$ cat src/rtl/conf_arb_pkg.sv
// conf_arb_pkg: shared definitions for the conf_merge_arb slice.
//   - arb_state_t : arbiter FSM states (IDLE/SEND/WAIT/RELEASE)
//   - idw_calc    : requester index width, never below one bit
//   - tcw_calc    : width of the WAIT-cycle counter able to hold TIMEOUT_CYC
package conf_arb_pkg;

  typedef enum logic [1:0] {
    ST_IDLE    = 2'd0,
    ST_SEND    = 2'd1,
    ST_WAIT    = 2'd2,
    ST_RELEASE = 2'd3
  } arb_state_t;

  function automatic int idw_calc(input int n);
    return (n > 2) ? $clog2(n) : 1;
  endfunction

  function automatic int tcw_calc(input int t);
    return (t > 0) ? $clog2(t + 1) : 1;
  endfunction

endpackage

$ cat src/rtl/conf_merge_arb_rr_pick.sv
// rr_pick: combinational round-robin priority select.
// Ports:
//   i_req   in  N_REQ  request vector
//   i_ptr   in  IDW    index searched first; search continues upward with wrap
//   o_gnt   out N_REQ  one-hot grant (zero when no request)
//   o_idx   out IDW    index of the granted requester
//   o_valid out 1      at least one request present
module rr_pick
  import conf_arb_pkg::*;
#(
  parameter int N_REQ = 2,
  parameter int IDW   = idw_calc(N_REQ)
) (
  input  logic [N_REQ-1:0] i_req,
  input  logic [IDW-1:0]   i_ptr,
  output logic [N_REQ-1:0] o_gnt,
  output logic [IDW-1:0]   o_idx,
  output logic             o_valid
);

  logic [2*N_REQ-1:0] w_req2;
  logic [N_REQ-1:0]   w_rot;
  logic [N_REQ-1:0]   w_first;
  logic [N_REQ:0]     w_seen;
  logic [IDW-1:0]     w_cand [N_REQ];
  logic [IDW-1:0]     w_acc  [N_REQ+1];

  // Rotating the doubled vector puts requester (ptr+j) mod N at bit j,
  // so a plain lowest-bit-first scan gives round-robin order.
  assign w_req2 = {i_req, i_req};
  assign w_rot  = N_REQ'(w_req2 >> i_ptr);

  assign w_seen[0] = 1'b0;
  assign w_acc[0]  = '0;

  for (genvar gi = 0; gi < N_REQ; gi++) begin : g_scan
    assign w_cand[gi]    = IDW'((int'(i_ptr) + gi) % N_REQ);
    assign w_first[gi]   = w_rot[gi] & ~w_seen[gi];
    assign w_seen[gi+1]  = w_seen[gi] | w_rot[gi];
    assign w_acc[gi+1]   = w_acc[gi] | ({IDW{w_first[gi]}} & w_cand[gi]);
  end

  assign o_valid = w_seen[N_REQ];
  assign o_idx   = w_acc[N_REQ];
  assign o_gnt   = o_valid ? (N_REQ'(1) << o_idx) : '0;

endmodule

$ cat src/rtl/conf_merge_arb.sv
// conf_merge_arb: clocked round-robin sequencer sharing one downstream
// drive/free channel between N_REQ requesters, with sticky protocol errors.
// Ports:
//   clk, rst      clock, asynchronous active-low reset
//   i_drive       per-requester one-cycle request pulse
//   o_free        per-requester one-cycle completion pulse
//   i_data        requester k word at [k*DATA_WIDTH +: DATA_WIDTH]
//   o_drive_next  one-cycle pulse to the consumer, o_data valid
//   i_free_next   consumer completion pulse (honoured only in WAIT)
//   o_data        registered word of the granted requester
//   o_grant_id    index of the current or last grant
//   o_busy        high whenever the FSM is not IDLE
//   i_clr_err     clears the sticky error flags
//   o_err_dup     sticky: request while the same request was still pending
//   o_timeout     sticky: WAIT lasted TIMEOUT_CYC cycles without a free
module conf_merge_arb
  import conf_arb_pkg::*;
#(
  parameter  int N_REQ       = 2,
  parameter  int DATA_WIDTH  = 128,
  parameter  int TIMEOUT_CYC = 1024,
  localparam int IDW         = idw_calc(N_REQ)
) (
  input  logic                        clk,
  input  logic                        rst,
  input  logic [N_REQ-1:0]            i_drive,
  output logic [N_REQ-1:0]            o_free,
  input  logic [N_REQ*DATA_WIDTH-1:0] i_data,
  output logic                        o_drive_next,
  input  logic                        i_free_next,
  output logic [DATA_WIDTH-1:0]       o_data,
  output logic [IDW-1:0]              o_grant_id,
  output logic                        o_busy,
  input  logic                        i_clr_err,
  output logic                        o_err_dup,
  output logic                        o_timeout
);

  localparam int             CW       = tcw_calc(TIMEOUT_CYC);
  localparam logic [CW-1:0]  CNT_MAX  = CW'(TIMEOUT_CYC);
  localparam logic [CW-1:0]  CNT_LAST = (TIMEOUT_CYC > 0) ? CW'(TIMEOUT_CYC - 1) : '0;

  arb_state_t            r_state;
  arb_state_t            w_state_next;
  logic [N_REQ-1:0]      r_pending;
  logic [N_REQ-1:0]      w_gnt;
  logic [N_REQ-1:0]      w_clr;
  logic [IDW-1:0]        r_ptr;
  logic [IDW-1:0]        w_idx;
  logic [IDW-1:0]        r_grant_id;
  logic [DATA_WIDTH-1:0] r_data;
  logic [CW-1:0]         r_cnt;
  logic                  r_err_dup;
  logic                  r_timeout;
  logic                  w_valid;
  logic                  w_grant;
  logic                  w_dup_evt;
  logic                  w_to_evt;

  rr_pick #(
    .N_REQ (N_REQ),
    .IDW   (IDW)
  ) u_pick (
    .i_req   (r_pending),
    .i_ptr   (r_ptr),
    .o_gnt   (w_gnt),
    .o_idx   (w_idx),
    .o_valid (w_valid)
  );

  assign w_grant = (r_state == ST_IDLE) && w_valid;
  assign w_clr   = w_grant ? w_gnt : '0;

  // A bit being granted this cycle may be re-requested without error.
  assign w_dup_evt = |(i_drive & r_pending & ~w_clr);

  // Fires on the TIMEOUT_CYC-th WAIT cycle that sees no free; the counter
  // then saturates so the event cannot repeat within one transaction.
  assign w_to_evt = (TIMEOUT_CYC != 0) && (r_state == ST_WAIT) &&
                    !i_free_next && (r_cnt == CNT_LAST);

  always_ff @(posedge clk or negedge rst) begin
    if (!rst) begin
      r_state <= ST_IDLE;
    end else begin
      r_state <= w_state_next;
    end
  end

  always_comb begin
    w_state_next = r_state;
    o_drive_next = 1'b0;
    o_free       = '0;
    case (r_state)
      ST_IDLE: begin
        if (w_valid) w_state_next = ST_SEND;
      end
      ST_SEND: begin
        o_drive_next = 1'b1;
        w_state_next = ST_WAIT;
      end
      ST_WAIT: begin
        if (i_free_next) w_state_next = ST_RELEASE;
      end
      ST_RELEASE: begin
        o_free       = N_REQ'(1) << r_grant_id;
        w_state_next = ST_IDLE;
      end
      default: w_state_next = ST_IDLE;
    endcase
  end

  always_ff @(posedge clk or negedge rst) begin
    if (!rst) begin
      r_pending  <= '0;
      r_ptr      <= '0;
      r_grant_id <= '0;
      r_data     <= '0;
      r_cnt      <= '0;
      r_err_dup  <= 1'b0;
      r_timeout  <= 1'b0;
    end else begin
      // Set wins over the grant clear, allowing back-to-back re-requests.
      r_pending <= (r_pending & ~w_clr) | i_drive;

      if (w_grant) begin
        r_data     <= i_data[w_idx*DATA_WIDTH +: DATA_WIDTH];
        r_grant_id <= w_idx;
        r_ptr      <= (w_idx == IDW'(N_REQ - 1)) ? '0 : w_idx + 1'b1;
      end

      if (r_state == ST_RELEASE) begin
        r_cnt <= '0;
      end else if ((r_state == ST_WAIT) && !i_free_next && (r_cnt != CNT_MAX)) begin
        r_cnt <= r_cnt + 1'b1;
      end

      if (w_dup_evt)      r_err_dup <= 1'b1;
      else if (i_clr_err) r_err_dup <= 1'b0;

      if (w_to_evt)       r_timeout <= 1'b1;
      else if (i_clr_err) r_timeout <= 1'b0;
    end
  end

  assign o_busy     = (r_state != ST_IDLE);
  assign o_data     = r_data;
  assign o_grant_id = r_grant_id;
  assign o_err_dup  = r_err_dup;
  assign o_timeout  = r_timeout;

endmodule
$ cat config.mk
export PLATFORM = asap7
export DESIGN_NAME = conf_merge_arb
export DESIGN_NICKNAME = d
export VERILOG_FILES = /design/src/rtl/conf_arb_pkg.sv /design/src/rtl/conf_merge_arb_rr_pick.sv /design/src/rtl/conf_merge_arb.sv
export SDC_FILE = /design/constraint.sdc
export NUM_CORES = 1
export LEC_CHECK = 0
export ABC_AREA = 1
export BUFFER_PORTS_ARGS = -buffer_cell BUFx2_ASAP7_75t_R
export CORE_MARGIN = 2
export CORE_UTILIZATION = 45
export CORNER = BC
export DETAILED_ROUTE_END_ITERATION = 7
export GPL_ROUTABILITY_DRIVEN = 0
export GPL_TIMING_DRIVEN = 0
export PLACE_DENSITY = 0.88
export REMOVE_ABC_BUFFERS = 1
export SYNTH_ARGS = -nofsm -noshare
export SYNTH_HDL_FRONTEND = slang
export SYNTH_SLANG_ARGS = --single-unit
$ cat constraint.sdc
# times in ps, capacitances in fF
create_clock -name clk -period 190 [get_ports clk]
set_clock_uncertainty 20 [all_clocks]
set_input_delay 9.5 -clock clk [delete_from_list [all_inputs] [get_ports clk]]
set_output_delay 9.5 -clock clk [all_outputs]
set_load 5 [all_outputs]
==> results of run 1 <==
per-stage QoR:
step           util [%]  std cells  hold WS [ps]  instance area, sq um  TNS (ps)
2_1_floorplan         -        926        -27.40                 115.8    -44783
3_3_place_gp      59.97       1438         2.426                 148.1    -57957
3_5_place_dp      61.34       1449         2.551                 151.5    -12753
4_1_cts           77.51       1854        -65.04                 191.4     -2609
5_1_grt           90.96       2268        -39.71                 224.6     -4480
6_report          90.96       2268        -37.98                 224.6     -4283
per-layer routing:
layer	up-vias	share of wire (%)	track usage, %
M1	5063	-	-
M2	7939	23	25.83
M3	2396	48	30.43
M4	477	19	8.599
M5	10	9.4	6.387
M6	2	0.16	0
M7	-	0.059	0
critical path, cell delays in order, from the launching register on:
cell and delay (ps):
DFFASRHQNx1 50, NAND2x2 18, BUFx3 16, INVx2 6, AND3x4 28, BUFx6f 17
BUFx16f 15, BUFx6f 18, AOI22x1 14, OAI21x1 14
Yosys cell counts:
cell type / number
TIEHIx1: 1
INVx3: 2
AO21x1: 87
BUFx4f: 3
DFFASRHQNx1: 147
NAND3x1: 4
OR2x2: 2
AOI21x1: 9
OAI21x1: 95
NOR3x1: 2
AND2x2: 5
AOI22x1: 88
AND3x1: 3
BUFx6f: 5
OR3x1: 1
OA21x2: 3
AND2x4: 1
NAND2x2: 2
BUFx3: 16
NOR2x1: 62
BUFx2: 20
NAND2x1: 28
INVx1: 238
what timing repair did:
action | CTS | global route
hold endpoints to repair | 291 | 144
hold buffers | 310 | 380
gates resized for setup | 121 | 62
gates cloned | 24 | 11
pin swaps | 87 | 33
endpoints found under the setup margin | 148 | 146
setup buffers | 39 | 29
final timing paths:
kind	startpoint	endpoint	slack, ps	depth (start not counted)
worst min-delay path	i_data[193]	o_data[65]	-38	5
min in group asynchronous	rst	r_state[0]	4	6
worst max-delay path	r_state[0]	o_data[16]	-43	9
max in group asynchronous	rst	o_data[114]	42	7
worst max register to register	r_state[0]	o_data[16]	-43	9
worst min register to register	o_data[43]	o_data[43]	30	3
registers in the layout (all words and copies together), names as in the netlist:
| name | cells |
|---|---|
| r_ptr | 1 |
| o_err_dup | 1 |
| r_cnt | 11 |
| r_state | 2 |
| r_pending | 2 |
| o_grant_id | 1 |
| o_timeout | 1 |
| o_data | 128 |
power breakdown:
group	switching [mW]	total, mW	leakage [nW]	internal, mW
Clock	0.554	1.15	4.46	0.595
Combinational	3.92	6.86	100	2.94
Sequential	0.372	2.31	16.7	1.93
final cells by class:
type                       instances  area share, %
timing repair buffer            1187          42.90
sequential                       147          24.81
multi-input combinational        394          20.26
inverter                         240          4.959
tie                              147          2.863
clock buffer                      20          1.688
tap                              116          1.506
clock inverter                    12         0.7011
timing repair inverter             5         0.3181
placed cells by master (no fill, tap or decap), types with 16 or more instances in the layout:
cell and count:
AO21x1 87, AOI22x1 88, BUFx10 16, BUFx12f 27, BUFx2 1082, BUFx3 43
BUFx6f 23, DFFASRHQNx1 147, INVx1 233, NAND2x1 24, NOR2x1 37, NOR2x2 25
OAI21x1 95, TIEHIx1 147
cells by family after synthesis:
logic type,share of synthesized area [%]
other cells,0.03858
flops,49.15
simple gates,9.028
compound gates,29.00
buf+inv,12.78
==> metrics, run 1 <==
final-layout worst hold slack=-37.98 ps; cell chosen for the clock root=BUFx4; overall die area=394.9 sq um; failing checks=hold timing, setup timing; die width=19.87 um; number of filler cells placed in the layout=594; flops & latches, synth=between 100 and 150; Syn-to-layout area delta=98.11%; largest net degree at the start of global routing=60; clock latency on the worst-skew pair=roughly 64 ps; HPWL reported at the end of detailed placement=approximately 2800 um; data arrival at the endpoint of the critical path=268 ps; M3 routed WL=3240 um; area used by multi-input combinational logic=45.50 sq um; via count of the first global-routing pass=11.82k; routed wire length=a little under 7000 um; Core ar.=between 200 and 250 sq um; Syn Inst Count=824; Diodes inserted=0; critical path launch point type=register; number of buffers on the longest clock path=2; overall die height=19.87 um; minimum clock period after layout=232.9 ps; Final setup viols=146; Initial Utilization=45.91%; power per unit of standard cell area=45,940 nW/um^2; Synth Warn #=1; total design power=roughly 10 mW; PnR worst setup slack=-42.86 ps; Worst Tran Pin Value=~130 ps; Congestion Overflow GR=0; final count of pins violating max slew=0; fraction of synthesized cell area taken by the top area cell type=roughly 49%; num rows=58; wire length of the first global-routing pass=between 7000 and 8000 um; nature of the critical path endpoint=register; status=finished with violations; top achievable clock speed=around 4.3 GHz; maximum vdd drop=26.94 mV; clk slew on worst S/H paths=15 ps; proportion of layout cells with a drive suffix above 1=59.34%; deepest level of the CTS H-tree=4; DRC violations left=0; leakage power summed over all cells=121.6 nW; relative slew slack=between 50% and 60%; unrepaired setup endpoints after global routing=true; average footprint of a synthesized cell=0.1376 sq um; number of hold violations in the final report=128; total I/O pin count=397; detailed-routing iteration count for the pre-antenna-repair pass=4; maximum fanout along the worst path=7; sequential cell area in the final layout=55.72 sq um; final cycle utilization of the critical path=122.6%; post-placement setup slack=-137.3 ps; WL M4=roughly 1300 um; total number of vias=15.89k; Final ANT Viol Nets=0; combined global-route utilization of all metal layers=between 10% and 20%; number of sinks handled by clock tree synthesis=147; number of clock buffers inserted by TritonCTS=17; Netlist cell types=23; Routed M2 length=1551 um; CTS tree=built; final layout net count=2,401; Avg WL per Cell=2.972 um; count of input and output buffers=396; class of the most critical setup path=register to register; path type of the worst min-delay path=input port to register; cell taking the most area after synthesis=DFFASRHQNx1; Initial DRC Count=~350; endpoint required time on the critical path=225 ps; via count normalized by instance count=between 7 and 8; largest cells by area after synthesis=DFFASRHQNx1 (49%), AOI22x1 (11%), OAI21x1 (9.8%), INVx1 (9.2%), AO21x1 (6.7%); share of the yosys chip area belonging to registers=between 40% and 50%; netlist area before placement=113.4 sq um; maxcap violations=0
(Power assumes the default switching activity.)
==> run 2: changes to the inputs <==
==> constraint.sdc (replaced) <==
# times in ps, capacitances in fF
create_clock -name clk -period 190 [get_ports clk]
set_clock_uncertainty 20 [all_clocks]
set_input_delay 38 -clock clk [delete_from_list [all_inputs] [get_ports clk]]
set_output_delay 38 -clock clk [all_outputs]
set_load 5 [all_outputs]
==> metrics, run 2 <==
Crit. endpoint post-GRT repair=o_data[124]$_DFFE_PN0P_/D; overall die height=19.87 um; stop err=[ERROR DPL-0038] Utilization greater than 100%, impossible to legalize; status=aborted with a tool error; top post-synthesis cells by count=INVx1 (238), DFFASRHQNx1 (147), OAI21x1 (95), AOI22x1 (88), AO21x1 (87); Initial Utilization=45.91%; fraction of synthesized cell area taken by the top area cell type=49.15%; Area after DPL=151.5 sq um; num rows=just under 60; ys async rst share=between 90% and 100%; Synth Warn #=1; number of buffers on the longest clock path=2; Top FF cell, synth=DFFASRHQNx1; flops & latches, synth=147; cell chosen for the clock root=BUFx4; Worst-path end type=register input; top-count cell post-synth=INVx1; stage where the flow stopped=5_1_grt; largest cells by area after synthesis=DFFASRHQNx1 (49%), AOI22x1 (11%), OAI21x1 (9.8%), INVx1 (9.2%), AO21x1 (6.7%); Netlist cell types=23; die width=roughly 20 um; Syn Inst Count=824; share of the yosys chip area belonging to registers=49.15%; total I/O pin count=397; count of input and output buffers=396; deepest level of the CTS H-tree=4; average footprint of a synthesized cell=approximately 0.14 sq um; largest net degree at the start of global routing=60; netlist area before placement=113.4 sq um; number of clock buffers inserted by TritonCTS=17; cell taking the most area after synthesis=DFFASRHQNx1; number of sinks handled by clock tree synthesis=around 150; HPWL reported at the end of detailed placement=2767 um
## run 2: cells by family after synthesis
kind of cell    synth area share (%)
simple gates                   9.028
flops                          49.15
buf+inv                        12.78
compound gates                 29.00
other cells                  0.03858
## run 2: timing repair
action,4_1_cts
setup buffers,175
endpoints found under the setup margin,279
cloned,43
pin swaps,93
hold buffers,341
hold endpoints to repair,166
gates resized for setup,354
## run 2: stage by stage
step	TNS [ps]	setup slack, ps	std cells	utilization [%]	hold WS (ps)
2_1_floorplan	-44788	-342.9	926	-	1.097
3_3_place_gp	-62202	-428.9	1438	59.97	19.66
3_5_place_dp	-12810	-137.3	1449	61.34	20.20
4_1_cts	-3504	-34.24	2040	87.09	-36.36
==> run 3: changes to the inputs <==
Settings changed: CORE_UTILIZATION 45 to 40, PLACE_DENSITY 0.88 to default, PLACE_DENSITY_LB_ADDON from default to 0.15.
Clock period 190 ps to 250 ps, I/O delays scaled along.
==> metrics, run 3 (synthesis gave the netlist of run 1 again) <==
status=complete, no violations; endpoint of the most critical register-to-register path=o_data[52]; overall die height=around 21 um; clk slew on worst S/H paths=14 ps; worst-path cell with the longest stage delay=DFFASRHQNx1; total design power=6.961 mW; WL M4=810 um; source of the worst register-to-register timing path=r_state[0]; cell family contributing the most delay on the critical path=buffers and inverters; PnR worst setup slack=1.584 ps; setup slack of the worst register-to-register path=around 1.6 ps; maximum fanout along the worst path=34; unrepaired setup endpoints after global routing=true; Congestion Overflow GR=0; most frequent cells in the layout=BUFx2 (982), INVx1 (234), DFFASRHQNx1 (147), TIEHIx1 (147), OAI21x1 (95); largest net degree at the start of global routing=54; cells along the critical path=BUFx6f > NAND2x2 > INVx2 > AND3x4 > BUFx16f > AOI22x1 > OAI21x1; CP Capture Point=o_data[52]; worst setup path start=r_state[0]; number of buffers on the longest clock path=2; path type of the worst min-delay path=input port to register; Worst Tran Pin Value=slightly above 100 ps; data arrival at the endpoint of the critical path=284 ps; M4 Use GR=7.984%; Diodes inserted=0; maximum vdd drop=~11 mV; CP Depth=7; buffers plus inverters on the worst setup path=3; Avg WL per Cell=2.191 um; post-placement cell count=1,454; M3 routed WL=2172 um; final layout net count=2,239; M3 Track Usage GR=between 10% and 20%; top achievable clock speed=just over 4 GHz; Routed M2 length=between 1000 and 1500 um; die width=20.84 um; routed wire length=4620 um; via count of the first global-routing pass=10.41k; post-placement setup slack=-117.9 ps; final count of pins violating max slew=0; Initial Utilization=41.12%; detailed-routing iteration count for the pre-antenna-repair pass=4; power per unit of standard cell area=34,050 nW/um^2; proportion of layout cells with a drive suffix above 1=approximately 55%; Final ANT Viol Nets=0; clock latency on the worst-skew pair=roughly 63 ps; maxcap violations=0; CTS tree=built; via count normalized by instance count=6.086; nature of the critical path endpoint=register; relative slew slack=68.26%; GRT M2 Usage=19.81%; class of the most critical setup path=register to register; num rows=61; Initial DRC Count=roughly 250; combined global-route utilization of all metal layers=10.60%; cell chosen for the clock root=BUFx4; worst reg-to-reg path cell count=7; wire length of the first global-routing pass=5766 um; number of hold violations in the final report=0; overall die area=around 430 sq um; DRC violations left=0; number of clock buffers inserted by TritonCTS=17; leakage power summed over all cells=between 100 and 150 nW; total number of vias=~13k; Syn-to-layout area delta=80.31%; count of input and output buffers=396; stage delay of the slowest cell on the critical path=42 ps; critical path launch point type=register; Core ar.=between 200 and 300 sq um; final design instance area without fill=204.4 sq um; count of non-filler cells in the finished layout=2,109; minimum clock period after layout=between 200 and 250 ps; most common cell after layout, fill and taps aside=BUFx2; final total negative setup slack=0 ps; number of sinks handled by clock tree synthesis=147; final cycle utilization of the critical path=between 90% and 100%; Final setup viols=0; layer with the highest usage=M2; Area after DPL=151.6 sq um; endpoint required time on the critical path=286 ps; HPWL reported at the end of detailed placement=2749 um; deepest level of the CTS H-tree=4; total I/O pin count=397; number of flip-flops in the largest register=128
==> run 3: how the worst min path moves through the flow <==
stage | cells after the start | endpoint | slack (ps) | startpoint
6_report | 5 | o_data[0] | 2 | i_data[128]
5_1_grt | 5 | o_data[0] | -0.6 | i_data[0]
4_1_cts | 3 | o_data[66] | -27 | i_data[194]
3_5_place_dp | 1 | r_ptr | 21 | r_ptr
3_3_place_gp | 1 | r_ptr | 20 | r_ptr
2_1_floorplan | 0 | o_data[0] | 13 | rst
==> run 3: power breakdown <==
part / internal, mW / total (mW) / leakage (nW) / switching (mW)
combinational: 1.86 / 4.40 / 79.8 / 2.54
clock: 0.517 / 0.885 / 4.66 / 0.369
sequential: 1.47 / 1.68 / 16.7 / 0.206
total: 3.84 / 6.96 / 101 / 3.12
==> run 3: worst reg2reg max path: stages (launching register included) <==
cell	delay, ps
DFFASRHQNx1	42
BUFx6f	18
NAND2x2	13
INVx2	14
AND3x4	40
BUFx16f	30
AOI22x1	52
OAI21x1	12
==> run 3: repair_timing <==
action                                  in CTS  in global routing
endpoints found under the setup margin     109                 82
gates resized for setup                     16                 13
hold buffers                               300                289
pin swaps                                    4                 15
hold endpoints to repair                   175                158
setup buffers                                6                 27
cloned                                       4                  0
==> run 3: per-stage QoR <==
step                      hold slack (ps)  utilization, %
final                               1.950           74.15
after global routing              -0.5859           74.15
after CTS                          -27.50           65.38
after detailed placement            20.56           54.98
after global placement              20.05           53.77
after floorplan                     13.10               -
==> run 3: cell type report <==
cell class / count / area [sq um]
repair buffers: 1029 / 78.53
fillers: 1209 / 71.28
flip-flops and latches: 147 / 55.72
multi-input cells: 395 / 43.99
inverters: 240 / 11.14
tie cells: 147 / 6.430
clock buffers: 23 / 4.534
well taps: 122 / 3.558
clock inverters: 6 / 0.5249
==> run 3: per-layer routing <==
layer  share of wire, %  up-vias
M4                   18      274
M6                    0        0
M1                    -     4738
M2                   28     6554
M5                  7.0        2
M7                    0        -
M3                   47     1267
==> run 4: changes to the inputs <==
Settings changed: ABC_AREA 1 to default.
==> metrics, run 4 <==
unrepaired setup endpoints after global routing=true; final count of pins violating max slew=0; P_sw=2.481 mW; Initial DRC Count=about 350; maximum fanout along the worst path=47; netlist area before placement=95.44 sq um; DRC violations left=0; die width=19.45 um; detailed-routing iteration count for the pre-antenna-repair pass=4; clk slew on worst S/H paths=~14 ps; number of clock buffers inserted by TritonCTS=17; num rows=56; number of flip-flops in the largest register=~130; final layout net count=1,868; overall die height=between 15 and 20 um; Netlist cell types=30; Congestion Overflow GR=0; maximum vdd drop=13.05 mV; sequential share of power=26.2%; critical path launch point type=register; WL M4=694 um; number of sinks handled by clock tree synthesis=147; Final ANT Viol Nets=0; cell internal pwr=3.730 mW; post-placement setup slack=-59.26 ps; total number of vias=11.46k; combined global-route utilization of all metal layers=10.89%; ys async rst share=100.0%; Routed M2 length=around 1100 um; Top FF cell, synth=DFFASRHQNx1; nature of the critical path endpoint=register; HPWL reported at the end of detailed placement=2647 um; share of the yosys chip area belonging to registers=58.39%; maxcap violations=0; number of buffers on the longest clock path=2; Worst Tran Pin Value=approximately 120 ps; total design power=6.211 mW; proportion of layout cells with a drive suffix above 1=70.15%; via count of the first global-routing pass=9,027; portion of total power attributed to combinational logic=60.8%; cell taking the most area after synthesis=DFFASRHQNx1; deepest level of the CTS H-tree=4; leakage power summed over all cells=84.49 nW; number of hold violations in the final report=0; Syn Inst Count=530; Diodes inserted=0; cell chosen for the clock root=BUFx4; PnR worst setup slack=~1.1 ps; count of input and output buffers=around 400; Initial Utilization=41.02%; top achievable clock speed=4.018 GHz; switching power share of the total=between 30% and 40%; most frequent cells in the layout=BUFx2 (916), DFFASRHQNx1 (147), TIEHIx1 (147), INVx1 (142), AO222x2 (129); power per unit of standard cell area=34,810 nW/um^2; largest cells by area after synthesis=DFFASRHQNx1 (58%), AO222x2 (24%), INVx1 (6.6%), BUFx2 (2.3%), BUFx6f (1.8%); cell repeated most along the worst path=BUFx16f; Synth Warn #=1; cells along the critical path=NAND2x2 > AO21x2 > BUFx16f > BUFx16f > AO222x2; fraction of synthesized cell area taken by the top area cell type=58.39%; average footprint of a synthesized cell=0.1801 sq um; Core ar.=232.7 sq um; status=complete, no violations; top post-synthesis cells by count=DFFASRHQNx1 (147), INVx1 (143), AO222x2 (129), BUFx2 (30), BUFx6f (12); minimum clock period after layout=248.9 ps; largest net degree at the start of global routing=48; setup slack of the worst register-to-register path=around 1.1 ps; flops & latches, synth=147; overall die area=378.1 sq um; Syn-to-layout area delta=86.95%; final design instance area without fill=around 180 sq um; via count normalized by instance count=approximately 6.6; endpoint required time on the critical path=286 ps; stage delay of the slowest cell on the critical path=53 ps; Clk network pwr share=13.1%; data arrival at the endpoint of the critical path=285 ps; routed wire length=4184 um; class of the most critical setup path=register to register; Area after DPL=about 130 sq um; total I/O pin count=397; top-count cell post-synth=DFFASRHQNx1; path type of the worst min-delay path=input port to register; Avg WL per Cell=2.418 um; final cycle utilization of the critical path=99.54%; Final setup viols=0; M3 routed WL=2015 um; clock latency on the worst-skew pair=~62 ps; wire length of the first global-routing pass=5168 um; most common cell after layout, fill and taps aside=BUFx2; worst-path cell with the longest stage delay=DFFASRHQNx1; CTS tree=built; relative slew slack=62.98%
run 4: power by group through the flow:
stage	Clock (mW)	Combinational, mW	Sequential (mW)
final	0.811	3.77	1.62
after global routing	0.842	3.87	1.64
after CTS	0.813	3.47	1.62
after detailed placement	0	3.16	1.64
after global placement	0	2.65	1.59
after floorplan	0	2.18	1.60
run 4: repair_timing:
action,in CTS,in global routing
setup buffers,10,9
endpoints found under the hold margin,166,133
pin swaps,2,2
hold buffers,242,281
gates cloned,3,2
resized for setup,8,7
endpoints found under the setup margin,133,69
run 4: final timing paths:
path / startpoint / end / depth (start not counted)
worst max-delay path: r_state[0] / o_data[77] / 5
worst min register to register: r_cnt[8] / r_cnt[8] / 1
worst max register to register: r_state[0] / o_data[77] / 5
min in group asynchronous: rst / o_data[10] / 5
worst min-delay path: i_data[22] / o_data[22] / 4
max in group asynchronous: rst / o_data[77] / 6
run 4: cell type report:
cell class,count,area [sq um]
clock inverter,11,0.9623
sequential,147,55.72
inverter,143,6.299
tap,112,3.266
tie,147,6.430
timing repair buffer,953,72.52
fill,1012,54.27
multi-input combinational,197,29.54
clock buffer,20,3.689
run 4: cell families (layout without fill, tap and decap cells):
family | after synthesis | count (layout) | share of synthesized area, %
compound gates | 151 | 153 | 26.08
xor+xnor | 1 | 1 | 0.1680
simple gates | 41 | 43 | 4.247
buf+inv | 189 | 1127 | 11.08
flops | 147 | 147 | 58.39
other cells | 1 | 147 | 0.04583
run 4: metal layers:
| metal | global-route usage, % | vias up | part of all wire, % |
|---|---|---|---|
| M1 | - | 4004 | - |
| M2 | 18.20 | 5955 | 26 |
| M3 | 19.01 | 1198 | 48 |
| M4 | 8.553 | 305 | 17 |
| M5 | 9.057 | 0 | 9.1 |
| M6 | 0 | 0 | 0 |
| M7 | 0 | - | 0 |
run 4: critical path, delay by kind of cell (launching register included):
kind                   cells  cell delay, ps
buffers and inverters      2              48
AND/OR/NAND/NOR            1              15
flip-flops                 1              53
AO/OA/AOI/OAI              2              65
run 4: per-stage QoR:
stage,std cells,util (%),hold slack (ps),setup TNS [ps]
finish,1730,76.68,5.149,0
global route,1730,76.68,1.582,-72.78
CTS,1440,67.47,-18.61,-0.2418
detailed placement,1154,57.31,25.30,-3949
global placement,1138,55.71,24.43,-57793
floorplan,630,-,13.10,-38018
